$ cat src/rtl/lsu_pkg.sv
// Shared encodings for the load/store unit: access sizes, FSM states and byte counts.
// Also holds the helper that maps an access size to its base lane mask.
package lsu_pkg;

  localparam logic [1:0] SIZE_BYTE = 2'd0;
  localparam logic [1:0] SIZE_HALF = 2'd1;
  localparam logic [1:0] SIZE_WORD = 2'd2;
  localparam logic [1:0] SIZE_RSVD = 2'd3;

  // IDLE accept | ACC0 first word | ACC1 following word | RESP completion pulse
  localparam logic [1:0] ST_IDLE = 2'd0;
  localparam logic [1:0] ST_ACC0 = 2'd1;
  localparam logic [1:0] ST_ACC1 = 2'd2;
  localparam logic [1:0] ST_RESP = 2'd3;

  localparam logic [2:0] NBYTES_BYTE = 3'd1;
  localparam logic [2:0] NBYTES_HALF = 3'd2;
  localparam logic [2:0] NBYTES_WORD = 3'd4;

  function automatic logic [2:0] size_nbytes(input logic [1:0] size);
    case (size)
      SIZE_BYTE: return NBYTES_BYTE;
      SIZE_HALF: return NBYTES_HALF;
      SIZE_WORD: return NBYTES_WORD;
      default:   return 3'd0;
    endcase
  endfunction

  function automatic logic [3:0] base_lanes(input logic [1:0] size);
    logic [4:0] m;
    m = (5'd1 << size_nbytes(size)) - 5'd1;
    return m[3:0];
  endfunction

endpackage

$ cat src/rtl/lsu_align.sv
// Combinational lane-enable, store rotation, load byte merge and sign/zero extension.
// Load bytes are rotated right by the offset so both words land in address order.
module lsu_align
  import lsu_pkg::*;
(
  input  logic [1:0]  i_size,
  input  logic [1:0]  i_offset,
  input  logic        i_phase,
  input  logic        i_unsigned,
  input  logic [31:0] i_wdata,
  input  logic [31:0] i_rdata,
  input  logic [31:0] i_data_prev,
  output logic [3:0]  o_lanes,
  output logic        o_split,
  output logic [31:0] o_wdata_rot,
  output logic [31:0] o_data_merged,
  output logic [31:0] o_data_ext
);

  logic [7:0]  w_lanes8;
  logic [3:0]  w_byte_mask;
  logic [31:0] w_rdata_rot;

  assign w_lanes8 = {4'b0000, base_lanes(i_size)} << i_offset;
  assign o_split  = |w_lanes8[7:4];
  assign o_lanes  = i_phase ? w_lanes8[7:4] : w_lanes8[3:0];

  always_comb begin
    o_wdata_rot = i_wdata;
    w_rdata_rot = i_rdata;
    w_byte_mask = o_lanes;
    case (i_offset)
      2'd1: begin
        o_wdata_rot = {i_wdata[23:0], i_wdata[31:24]};
        w_rdata_rot = {i_rdata[7:0], i_rdata[31:8]};
        w_byte_mask = {o_lanes[0], o_lanes[3:1]};
      end
      2'd2: begin
        o_wdata_rot = {i_wdata[15:0], i_wdata[31:16]};
        w_rdata_rot = {i_rdata[15:0], i_rdata[31:16]};
        w_byte_mask = {o_lanes[1:0], o_lanes[3:2]};
      end
      2'd3: begin
        o_wdata_rot = {i_wdata[7:0], i_wdata[31:8]};
        w_rdata_rot = {i_rdata[23:0], i_rdata[31:24]};
        w_byte_mask = {o_lanes[2:0], o_lanes[3]};
      end
      default: ;
    endcase
  end

  always_comb begin
    o_data_merged = i_data_prev;
    for (int i = 0; i < 4; i++) begin
      if (w_byte_mask[i]) o_data_merged[8*i +: 8] = w_rdata_rot[8*i +: 8];
    end
  end

  always_comb begin
    o_data_ext = o_data_merged;
    case (i_size)
      SIZE_BYTE: o_data_ext = {{24{o_data_merged[7]  & ~i_unsigned}}, o_data_merged[7:0]};
      SIZE_HALF: o_data_ext = {{16{o_data_merged[15] & ~i_unsigned}}, o_data_merged[15:0]};
      default:   o_data_ext = o_data_merged;
    endcase
  end

endmodule

$ cat src/rtl/load_store_unit.sv
// Byte/half/word load-store unit in front of a word RAM; misaligned accesses
// that cross a word boundary take a second access cycle (ACC1).
module load_store_unit
  import lsu_pkg::*;
#(
  parameter int ADDR_WIDTH = 12
) (
  input  logic                  clk,
  input  logic                  rst_n,
  input  logic                  req_valid,
  output logic                  req_ready,
  input  logic                  req_write,
  input  logic [1:0]            req_size,
  input  logic                  req_unsigned,
  input  logic [31:0]           req_addr,
  input  logic [31:0]           req_wdata,
  output logic                  resp_valid,
  output logic [31:0]           resp_rdata,
  output logic                  resp_error,
  output logic [ADDR_WIDTH-1:0] mem_addr,
  output logic [31:0]           mem_wdata,
  output logic [3:0]            mem_wenable,
  input  logic [31:0]           mem_rdata
);

  logic [1:0]            r_state;
  logic                  r_write;
  logic [1:0]            r_size;
  logic                  r_unsigned;
  logic [ADDR_WIDTH-1:0] r_addr;
  logic [31:0]           r_wdata;
  logic [31:0]           r_data;
  logic [31:0]           r_resp_rdata;
  logic                  r_resp_error;

  logic                  w_phase;
  logic                  w_in_acc;
  logic                  w_split;
  logic [3:0]            w_lanes;
  logic [31:0]           w_wdata_rot;
  logic [31:0]           w_data_merged;
  logic [31:0]           w_data_ext;
  logic [ADDR_WIDTH-3:0] w_idx_next;
  logic                  w_unused_addr_hi;

  lsu_align u_align (
    .i_size        (r_size),
    .i_offset      (r_addr[1:0]),
    .i_phase       (w_phase),
    .i_unsigned    (r_unsigned),
    .i_wdata       (r_wdata),
    .i_rdata       (mem_rdata),
    .i_data_prev   (r_data),
    .o_lanes       (w_lanes),
    .o_split       (w_split),
    .o_wdata_rot   (w_wdata_rot),
    .o_data_merged (w_data_merged),
    .o_data_ext    (w_data_ext)
  );

  assign w_phase          = (r_state == ST_ACC1);
  assign w_in_acc         = (r_state == ST_ACC0) || (r_state == ST_ACC1);
  assign w_idx_next       = r_addr[ADDR_WIDTH-1:2] + {{(ADDR_WIDTH-3){1'b0}}, 1'b1};
  assign w_unused_addr_hi = ^req_addr[31:ADDR_WIDTH];

  assign req_ready  = (r_state == ST_IDLE);
  assign resp_valid = (r_state == ST_RESP);
  assign resp_rdata = r_resp_rdata;
  assign resp_error = r_resp_error;

  // Memory port is quiet (all zero) outside the access states.
  always_comb begin
    mem_addr    = '0;
    mem_wdata   = '0;
    mem_wenable = 4'b0000;
    if (w_in_acc) begin
      mem_addr  = w_phase ? {w_idx_next, 2'b00} : {r_addr[ADDR_WIDTH-1:2], 2'b00};
      mem_wdata = w_wdata_rot;
      if (r_write) mem_wenable = w_lanes;
    end
  end

  always_ff @(posedge clk or negedge rst_n) begin
    if (!rst_n) begin
      r_state      <= ST_IDLE;
      r_write      <= 1'b0;
      r_size       <= SIZE_BYTE;
      r_unsigned   <= 1'b0;
      r_addr       <= '0;
      r_wdata      <= '0;
      r_data       <= '0;
      r_resp_rdata <= '0;
      r_resp_error <= 1'b0;
    end else begin
      case (r_state)
        ST_IDLE: begin
          if (req_valid) begin
            r_write    <= req_write;
            r_size     <= req_size;
            r_unsigned <= req_unsigned;
            r_addr     <= req_addr[ADDR_WIDTH-1:0];
            r_wdata    <= req_wdata;
            r_data     <= '0;
            if (req_size == SIZE_RSVD) begin
              r_state      <= ST_RESP;
              r_resp_error <= 1'b1;
              r_resp_rdata <= '0;
            end else begin
              r_state <= ST_ACC0;
            end
          end
        end
        ST_ACC0, ST_ACC1: begin
          if (!r_write) r_data <= w_data_merged;
          if ((r_state == ST_ACC0) && w_split) begin
            r_state <= ST_ACC1;
          end else begin
            r_state      <= ST_RESP;
            r_resp_error <= 1'b0;
            r_resp_rdata <= r_write ? 32'd0 : w_data_ext;
          end
        end
        default: r_state <= ST_IDLE;
      endcase
    end
  end

endmodule

$ cat config.mk
export PLATFORM = asap7
export DESIGN_NAME = load_store_unit
export DESIGN_NICKNAME = d
export VERILOG_FILES = /design/src/rtl/lsu_pkg.sv /design/src/rtl/lsu_align.sv /design/src/rtl/load_store_unit.sv
export SDC_FILE = /design/constraint.sdc
export NUM_CORES = 1
export LEC_CHECK = 0
export BUFFER_PORTS_ARGS = -buffer_cell BUFx2_ASAP7_75t_R
export CORE_MARGIN = 1
export CORE_UTILIZATION = 61
export CORNER = BC
export DETAILED_ROUTE_END_ITERATION = 16
export PLACE_DENSITY = 0.9
export SLEW_MARGIN = 5
export SYNTH_ARGS = -nofsm -noshare
export SYNTH_HDL_FRONTEND = slang
export SYNTH_SLANG_ARGS = --single-unit
$ cat constraint.sdc
# times in ps, capacitances in fF
create_clock -name clk -period 600 [get_ports clk]
set_clock_uncertainty 20 [all_clocks]
set_input_delay 120 -clock clk [delete_from_list [all_inputs] [get_ports clk]]
set_output_delay 120 -clock clk [all_outputs]
set_load 2 [all_outputs]
==> flow_summary.ini, run 1 <==
[outcome]
status = finished clean

[power]
p_leak_nw = 66.8
peakVddDrop_uv = 5970
p_per_area_mw_per_mm2 = 19900
design_power_total_mw = 2.66

[place]
place.port_buffers = 163
post-place-ws_ps = 196
post-dp-hpwl_mm = 1.79
place_congestion = 0.598

[critical_path]
worst-setup-path-type = reg -> out
reg2reg_depth = 6
worst-path-max-fanout = 12
timing.rr.end = resp_rdata[25]
setup.worst_path.end = mem_addr[11]
crit_path_end_kind = output port
setup.worst_path.start = r_state[0]
arrival_ps = 330
r2r-start = r_addr[1]
cp-start-kind = flop
rrSetupSlack_ps = 246
worstPathRequired_ps = 460

[floorplan]
fp.coreArea_um2 = 184
pin_count = 186
chipWidth_um = 15.7
die-area_um2 = 245
initial_utilization_pct = 61.9
die_h_um = 15.7
rows = 50

[yosys]
async_reset_ff_share_pct = 100
ys.flop_type = DFFASRHQNx1
syn-cell-area_um2 = 114
yosys-top-cells-area = DFFASRHQNx1 38%, OA211x2 11%, AO21x1 6.6%, NAND2x1 5.8%, OA21x2 5.7%
postSynthCellCount = 882
synth_top_area_cell = DFFASRHQNx1
ys_seq_area_share_pct = 38.3
ys_top_cells_by_count = 115 x DFFASRHQNx1, 108 x OA211x2, 105 x INVx1
post-synth-top-count-cell = DFFASRHQNx1
yosys_register_bits = 115
post_synth.cell_area_avg_um2 = 0.129
yosysWarningCount = 1
yosys.cell_types.count = 35
netlist.area_leader.share_pct = 38.3

[drt]
firstDrtPassIters = 4
initialDrtViolationCount = 351
wl_m4_um = 402
top_layer_used = M5
via_count = 9007
vias_per_cell = 7.38
drt-m2-wl_um = 766
wl_m3_mm = 1.25
drc_errors = 0
ant_nets = 0
routedWlPerCell_um = 2.06
wirelength_mm = 2.51

[clock_tree]
tritoncts = done
ctsHoldBuffers = 0
clk_pin_slew_worst_paths_ps = 11
cts_setup_buffers = 0
cts-root-buf = BUFx4
numCtsBuffers = 17
htree_levels = 4
cts-resized-gates = 0
cts_sinks = 115
clk_latency_ps = 62
clk_path_buf_depth = 2

[grt]
grt-ovfl-total = 0
grt_pass1_vias = 8143
grt_usage_pct = 12.4
grt_max_degree = 165
grt_pass1_wl_mm = 3.94

[timing]
max_freq_mhz = 2130
tightest_slew_ps = 264
fin_ws_ps = 130
finalCriticalPeriod_ps = 470
slew_violations = 0
fin_crit_sh_pct = 78.3
setup_viol = 0
max-slew-margin-rel_pct = 17.6
hold_viol_final = 0
rsz0062_at_grt = no
finalSetupTns_ps = 0

[finish]
seqCellArea_um2 = 43.6
diodes = 0
drive_gt1_share_pct = 39.5
finalNetCount = 1211
syn_to_final_growth_pct = 17.5
fillCellCount = 926
multi_input_area_um2 = 59.5

[hold_path]
hp-class = reg -> reg

[job]
drv_cap = 0
-- logic make-up (layout without fill, tap and decap cells) --
| kind of cell | count (synthesis) | count (layout) | share of synthesized area (%) |
|---|---|---|---|
| other | 2 | 117 | 0.0769 |
| buffers and inverters | 183 | 307 | 9.42 |
| DFF | 115 | 115 | 38.3 |
| AOI/OAI and AO/OA | 354 | 354 | 34.2 |
| xor gates and xnor gates | 4 | 4 | 0.564 |
| and+or+nand+nor | 224 | 224 | 17.4 |
-- routing by layer --
layer / global-route usage [%] / vias to the layer above
M5: 3.68 / 0
M7: 0 / -
M6: 0 / 0
M4: 4.96 / 98
M1: - / 3390
M2: 26.7 / 4756
M3: 25.4 / 763
-- sequential cells by signal, indices dropped and copies added (netlist names) --
signal and cells:
r_state 2, resp_error 1, r_addr 12, r_data 32
r_unsigned 1, r_write 1, r_size 2, r_wdata 32
resp_rdata 32
-- how the worst min path moves through the flow --
stage                   start  depth (start not counted)        end
finish              r_data[6]                          1  r_data[6]
floorplan           r_data[0]                          1  r_data[0]
global route        r_data[4]                          1  r_data[4]
CTS                 r_data[6]                          1  r_data[6]
global placement    r_data[0]                          1  r_data[0]
detailed placement  r_data[6]                          1  r_data[6]
-- cell type report --
type / instances / area share, %
inverters: 107 / 3.55
multi-input cells: 582 / 44.5
tie cells: 117 / 3.83
well taps: 100 / 2.18
clock inverters: 12 / 0.993
clock buffers: 20 / 3.00
repair buffers: 168 / 9.31
flip-flops and latches: 115 / 32.6
-- per-stage QoR --
stage	utilization [%]	hold WS [ps]	instance area [um^2]	instances
3_3_place_gp	69.8	17.4	128	1189
6_report	72.8	18.0	134	1221
4_1_cts	72.8	18.1	134	1221
3_5_place_dp	69.8	17.9	128	1189
2_1_floorplan	-	16.6	119	997
5_1_grt	72.8	19.1	134	1221
-- report_power, final --
group          switching [mW]  internal (mW)  total [mW]
sequential              0.132          0.470       0.602
clock                   0.140          0.200       0.340
combinational           0.860          0.858        1.72
-- cells in the final DEF (no fill, tap or decap), drive strengths merged, types with 3 or more instances in the layout --
cell type and count:
BUF 188, INV 118, DFFASRHQN 115, TIEHI 115, OA211 108, AO21 87, NAND2 76, OA21 64
NOR2 63, AND2 42, OAI21 36, AO221 24, OR3 23, AOI21 20, AND3 11, AO32 10
OR2 3, OAI22 3
-- critical path: stages, from the launching register on --
cell         delay (ps)
DFFASRHQNx1          71
INVx1                38
OR5x1                46
OR3x1                31
OR3x1                26
XOR2x2               25
AND2x2               14
BUFx2                15
(Power assumes the default switching activity.)
==> run 2: changes to the inputs <==
CORE_UTILIZATION = 51   (was 61)
PLACE_DENSITY = 0.81   (was 0.9)
clock period = 382 ps   (was 600 ps; I/O delays follow)
==> run 2 against run 1 <==
Against the previous run:
- the run now ends with negative setup slack unresolved
- sequential cell count is the same
- final cell count grew 2.2%
- wire length grew 3.5%
- cell area grew 1.6%
- register-to-register slack lost 210 ps
- via count grew 0.38%
- die area grew 17%
- worst hold slack lost 11 ps
- non-clock buffer count grew 17
- global-route usage shrank 1.4 points
- combinational power grew 58%
- power grew 57%
- critical path type unchanged
- largest cell class unchanged
- largest power group unchanged
- highest routed layer unchanged
==> flow_summary.ini, run 2 (same netlist as run 1, synthesis figures left out) <==
[outcome]
status = finished, violations left
failed_checks = negative setup slack

[finish]
layout_common_cells = 162 x BUFx2, 115 x DFFASRHQNx1, 115 x TIEHIx1
layout_commonest_cell = BUFx2
finalNetCount = 1228
utilization_pct = 61.3
syn_to_final_growth_pct = 19.3
drive_gt1_share_pct = 40.6
diodes = 0
fillCellCount = 1150
final_area_um2 = 136

[hold_path]
hold_depth = 2
hp-class = in -> reg

[drt]
drc_errors = 0
wirelength_mm = 2.60
routedWlPerCell_um = 2.08
ant_nets = 0
initialDrtViolationCount = 272
via_count = 9041
firstDrtPassIters = 4
vias_per_cell = 7.24

[critical_path]
worst-setup-path-type = reg -> out
r2r-start = r_addr[1]
crit_slowest_cell = DFFASRHQNx1
path_buf_inv = 1
setup.worst_path.end = mem_addr[11]
crit_path_end_kind = output port
cp-start-kind = flop
setup.worst_path.start = r_addr[3]
timing.rr.end = resp_rdata[22]
rrSetupSlack_ps = 38
crit_family = simple AND/OR/NAND/NOR gates
cp.depth = 7
worst-path-max-fanout = 4
worstPathRequired_ps = 286
path_cells = OR3x2, OR5x1, OR3x1, OR3x1, XOR2x2, AND2x2, BUFx3
arrival_ps = 289
crit_path_max_incr_delay_ps = 44
path_common_cell = OR3x1
reg2reg_depth = 7

[timing]
hold_viol_final = 0
fin_crit_sh_pct = 101
rsz0062_at_grt = yes
max-slew-margin-rel_pct = 26.5
fin_ws_ps = -3.49
setup_viol = 1
max_freq_mhz = 2590
finalCriticalPeriod_ps = 385
holdWs_ps = 6.98
slew_violations = 0
finalSetupTns_ps = -3.49
tightest_slew_ps = 235

[clock_tree]
cts_sinks = 115
cts-root-buf = BUFx4
clk_latency_ps = 62
tritoncts = done
clk_pin_slew_worst_paths_ps = 13
clk_path_buf_depth = 2
htree_levels = 4
numCtsBuffers = 17

[floorplan]
die-area_um2 = 287
pin_count = 186
initial_utilization_pct = 51.4
fp.coreArea_um2 = 221
die_h_um = 16.9
rows = 55
chipWidth_um = 16.9

[job]
drv_cap = 0

[grt]
grt_usage_pct = 11.0
grt_pass1_vias = 8225
grt_max_degree = 161
grt-ovfl-total = 0
grt_pass1_wl_mm = 4.07

[power]
peakVddDrop_uv = 9080
design_power_total_mw = 4.18
p_per_area_mw_per_mm2 = 30800
p_leak_nw = 68.8

[place]
post-dp-hpwl_mm = 1.89
place_congestion = 0.581
dpl-instance-area_um2 = 130
place.port_buffers = 163
-- run 2: timing repair --
| item | in CTS | in global routing |
|---|---|---|
| setup endpoints to repair | 35 | 16 |
| gates resized for setup | 2 | 1 |
| hold buffers | 0 | 0 |
| pin swaps | 1 | 5 |
| setup buffers | 2 | 5 |
-- run 2: how the worst min path moves through the flow --
stage | startpoint | endpoint | slack [ps]
final | req_wdata[14] | r_wdata[14] | 7
after global routing | req_wdata[21] | r_wdata[21] | 4
after CTS | req_wdata[20] | r_wdata[20] | 5
after floorplan | r_data[0] | r_data[0] | 17
after detailed placement | r_data[6] | r_data[6] | 18
after global placement | r_data[2] | r_data[2] | 17
-- run 2: through the flow --
stage	worst slack, ps	std cells
4_1_cts	-5.37	1243
3_5_place_dp	40.2	1209
3_3_place_gp	41.8	1209
6_report	-3.49	1248
2_1_floorplan	62.1	997
5_1_grt	-12.5	1248
-- run 2: where the power goes --
| group | internal, mW | switching [mW] |
|---|---|---|
| clock network | 0.304 | 0.224 |
| logic | 1.34 | 1.38 |
| registers | 0.738 | 0.191 |
-- run 2: cell type report --
| class | instances | area [um^2] | area share [%] |
|---|---|---|---|
| Multi-Input combinational cell | 582 | 59.5 | 43.8 |
| Sequential cell | 115 | 43.6 | 32.1 |
| Timing Repair Buffer | 185 | 14.3 | 10.6 |
| Tie cell | 117 | 5.12 | 3.77 |
| Inverter | 107 | 4.75 | 3.50 |
| Clock buffer | 19 | 3.83 | 2.82 |
| Tap cell | 110 | 3.21 | 2.36 |
| Clock inverter | 13 | 1.39 | 1.02 |
-- run 2: routing by layer --
layer  routed length, um  up-vias  global-route usage (%)  part of all wire (%)
M1                     -     3424                       -                     -
M2                   839     4811                    24.3                    32
M3                  1290      722                    22.4                    49
M4                   397       84                    4.50                    15
M5                    76        0                    2.78                   2.9
M6                     0        0                       0                     0
M7                     0        -                       0                     0
==> run 3: changes to the inputs <==
ABC_AREA = 1   (was not set)
CORE_UTILIZATION = 57   (was 51)
PLACE_DENSITY = 0.83   (was 0.81)
clock period = 400 ps   (was 382 ps; I/O delays follow)
==> run 3 against run 2 <==
Against the previous run:
- the flow now finishes without violations
- clock-buffer cell count up 3
- worst hold slack better by 2.6 ps
- critical path depth down 1
- register-to-register slack better by 41 ps
- cell area up 5.7%
- global-route usage up 0.75 points
- non-clock buffer count up 6
- largest cell class unchanged
- highest routed layer unchanged
==> flow_summary.ini, run 3 <==
[floorplan]
die_h_um = 16.7
initial_utilization_pct = 58.7
die-area_um2 = 277
rows = 53
fp.coreArea_um2 = 209
chipWidth_um = 16.7
pin_count = 186

[clock_tree]
ctsHoldBuffers = 0
clk_path_buf_depth = 2
numCtsBuffers = 17
tritoncts = done
cts-root-buf = BUFx4
cts-resized-gates = 0
cts_sinks = 115
clk_pin_slew_worst_paths_ps = 12
clk_latency_ps = 61
htree_levels = 4
cts_setup_buffers = 2

[finish]
final_area_um2 = 143
layout_common_cells = 164 x BUFx2, 115 x DFFASRHQNx1, 115 x TIEHIx1
fillCellCount = 1091
layout_commonest_cell = BUFx2
diodes = 0
seqCellArea_um2 = 43.6
drive_gt1_share_pct = 26.2
multi_input_area_um2 = 66.3
finalNetCount = 1291
syn_to_final_growth_pct = 17.1

[yosys]
yosysWarningCount = 1
ys_seq_area_share_pct = 35.6
postSynthCellCount = 936
ys.flop_type = DFFASRHQNx1
syn-cell-area_um2 = 122
ys_top_cells_by_count = 115 x DFFASRHQNx1, 112 x INVx1, 109 x NAND2x1
yosys.cell_types.count = 40
yosys_register_bits = 115
async_reset_ff_share_pct = 100
netlist.area_leader.share_pct = 35.6
yosys-top-cells-area = DFFASRHQNx1 36%, AO22x1 9.2%, NAND2x1 7.8%, AO21x1 5.7%, NOR2x1 5.2%
post-synth-top-count-cell = DFFASRHQNx1
post_synth.cell_area_avg_um2 = 0.131
synth_top_area_cell = DFFASRHQNx1

[hold_path]
hp-class = in -> reg
hold_depth = 2

[power]
combPwrFrac_pct = 64.0
p_seq_share_pct = 22.3
peakVddDrop_uv = 7310
p_int_mw = 1.95
p_sw_mw = 1.73
p_leak_nw = 72.3
clockPowerShare_pct = 13.7
p_per_area_mw_per_mm2 = 25700
power_switching_share_pct = 47.1

[critical_path]
crit_path_end_kind = output port
path_cells = NOR2x2, NOR2x1, INVx1, BUFx6f, OA21x2, BUFx2
worst-setup-path-type = reg -> out
crit_slowest_cell = DFFASRHQNx1
arrival_ps = 285
reg2reg_depth = 10
worst-path-max-fanout = 35
crit_path_max_incr_delay_ps = 65
cp-start-kind = flop
worstPathRequired_ps = 300

[job]
drv_cap = 0

[timing]
tightest_slew_ps = 182
finalSetupTns_ps = 0
hold_viol_final = 0
fin_crit_sh_pct = 96.2
rsz0062_at_grt = no
finalCriticalPeriod_ps = 385
max-slew-margin-rel_pct = 43.1
setup_viol = 0
max_freq_mhz = 2600
slew_violations = 0
fin_ws_ps = 15.0

[grt]
grt_pass1_vias = 8467
grt_usage_pct = 11.8
grt_max_degree = 98
grt_pass1_wl_mm = 4.25
grt-ovfl-total = 0

[place]
place_congestion = 0.572
post-dp-hpwl_mm = 1.99
dpl-instance-area_um2 = 138
place.port_buffers = 163
post-place-ws_ps = 63.1

[drt]
firstDrtPassIters = 4
via_count = 9479
ant_nets = 0
routedWlPerCell_um = 2.07
initialDrtViolationCount = 197
wirelength_mm = 2.70
drc_errors = 0
vias_per_cell = 7.25

[outcome]
status = finished clean
-- run 3: per-stage QoR --
step                power (mW)  utilization (%)  hold WS (ps)  std cells
finish                    3.69             68.8          9.63       1307
detailed placement        3.15             65.9          17.8       1267
CTS                       3.66             68.5          8.38       1301
floorplan                 2.85                -          16.5       1051
global route              3.81             68.8          6.16       1307
global placement          3.13             65.9          17.3       1267
-- run 3: cells by family (layout without fill, tap and decap cells) --
group,count (synthesis),after routing,share of synthesized area (%)
AOI/OAI and AO/OA,315,315,29.4
xor gates and xnor gates,1,1,0.131
buffers and inverters,195,345,10.2
DFF,115,115,35.6
other,2,117,0.0714
and+or+nand+nor,308,308,24.6
-- run 3: critical path, delay by kind of cell (launching register included) --
| kind | cells | cell delay [ps] |
|---|---|---|
| DFF | 1 | 65 |
| and+or+nand+nor | 2 | 51 |
| buffers and inverters | 3 | 75 |
| AOI/OAI and AO/OA | 1 | 22 |
-- run 3: final cells by class --
| class | count | share of cell area, % |
|---|---|---|
| multi-input combinational | 624 | 46.2 |
| sequential | 115 | 30.4 |
| timing repair buffer | 191 | 10.3 |
| inverter | 122 | 3.89 |
| tie | 117 | 3.57 |
| clock buffer | 22 | 2.93 |
| tap | 106 | 2.15 |
| clock inverter | 10 | 0.600 |
-- run 3: power by group through the flow --
stage	Clock [mW]	Combinational, mW	Sequential [mW]
2_1_floorplan	0	2.06	0.789
3_3_place_gp	0	2.28	0.845
3_5_place_dp	0	2.30	0.848
4_1_cts	0.507	2.32	0.832
5_1_grt	0.522	2.46	0.833
6_report	0.504	2.36	0.823
-- run 3: routing by layer --
| layer | vias to the layer above | GRT usage, % | wire (um) | share of wire (%) |
|---|---|---|---|---|
| M6 | 0 | 0 | 0 | 0 |
| M3 | 703 | 22.9 | 1310 | 49 |
| M4 | 110 | 4.57 | 354 | 13 |
| M2 | 5101 | 26.8 | 924 | 34 |
| M1 | 3565 | - | - | - |
| M7 | - | 0 | 0 | 0 |
| M5 | 0 | 3.58 | 110 | 4.1 |
-- run 3: final timing paths --
path	startpoint	to	slack, ps
worst max register to register	r_size[1]	resp_rdata[28]	79
worst min-delay path	req_wdata[21]	r_wdata[21]	10
worst max-delay path	r_state[1]	mem_wdata[15]	15
max in group asynchronous	rst_n	r_data[18]	232
worst min register to register	r_data[22]	r_data[22]	18
min in group asynchronous	rst_n	r_addr[5]	25
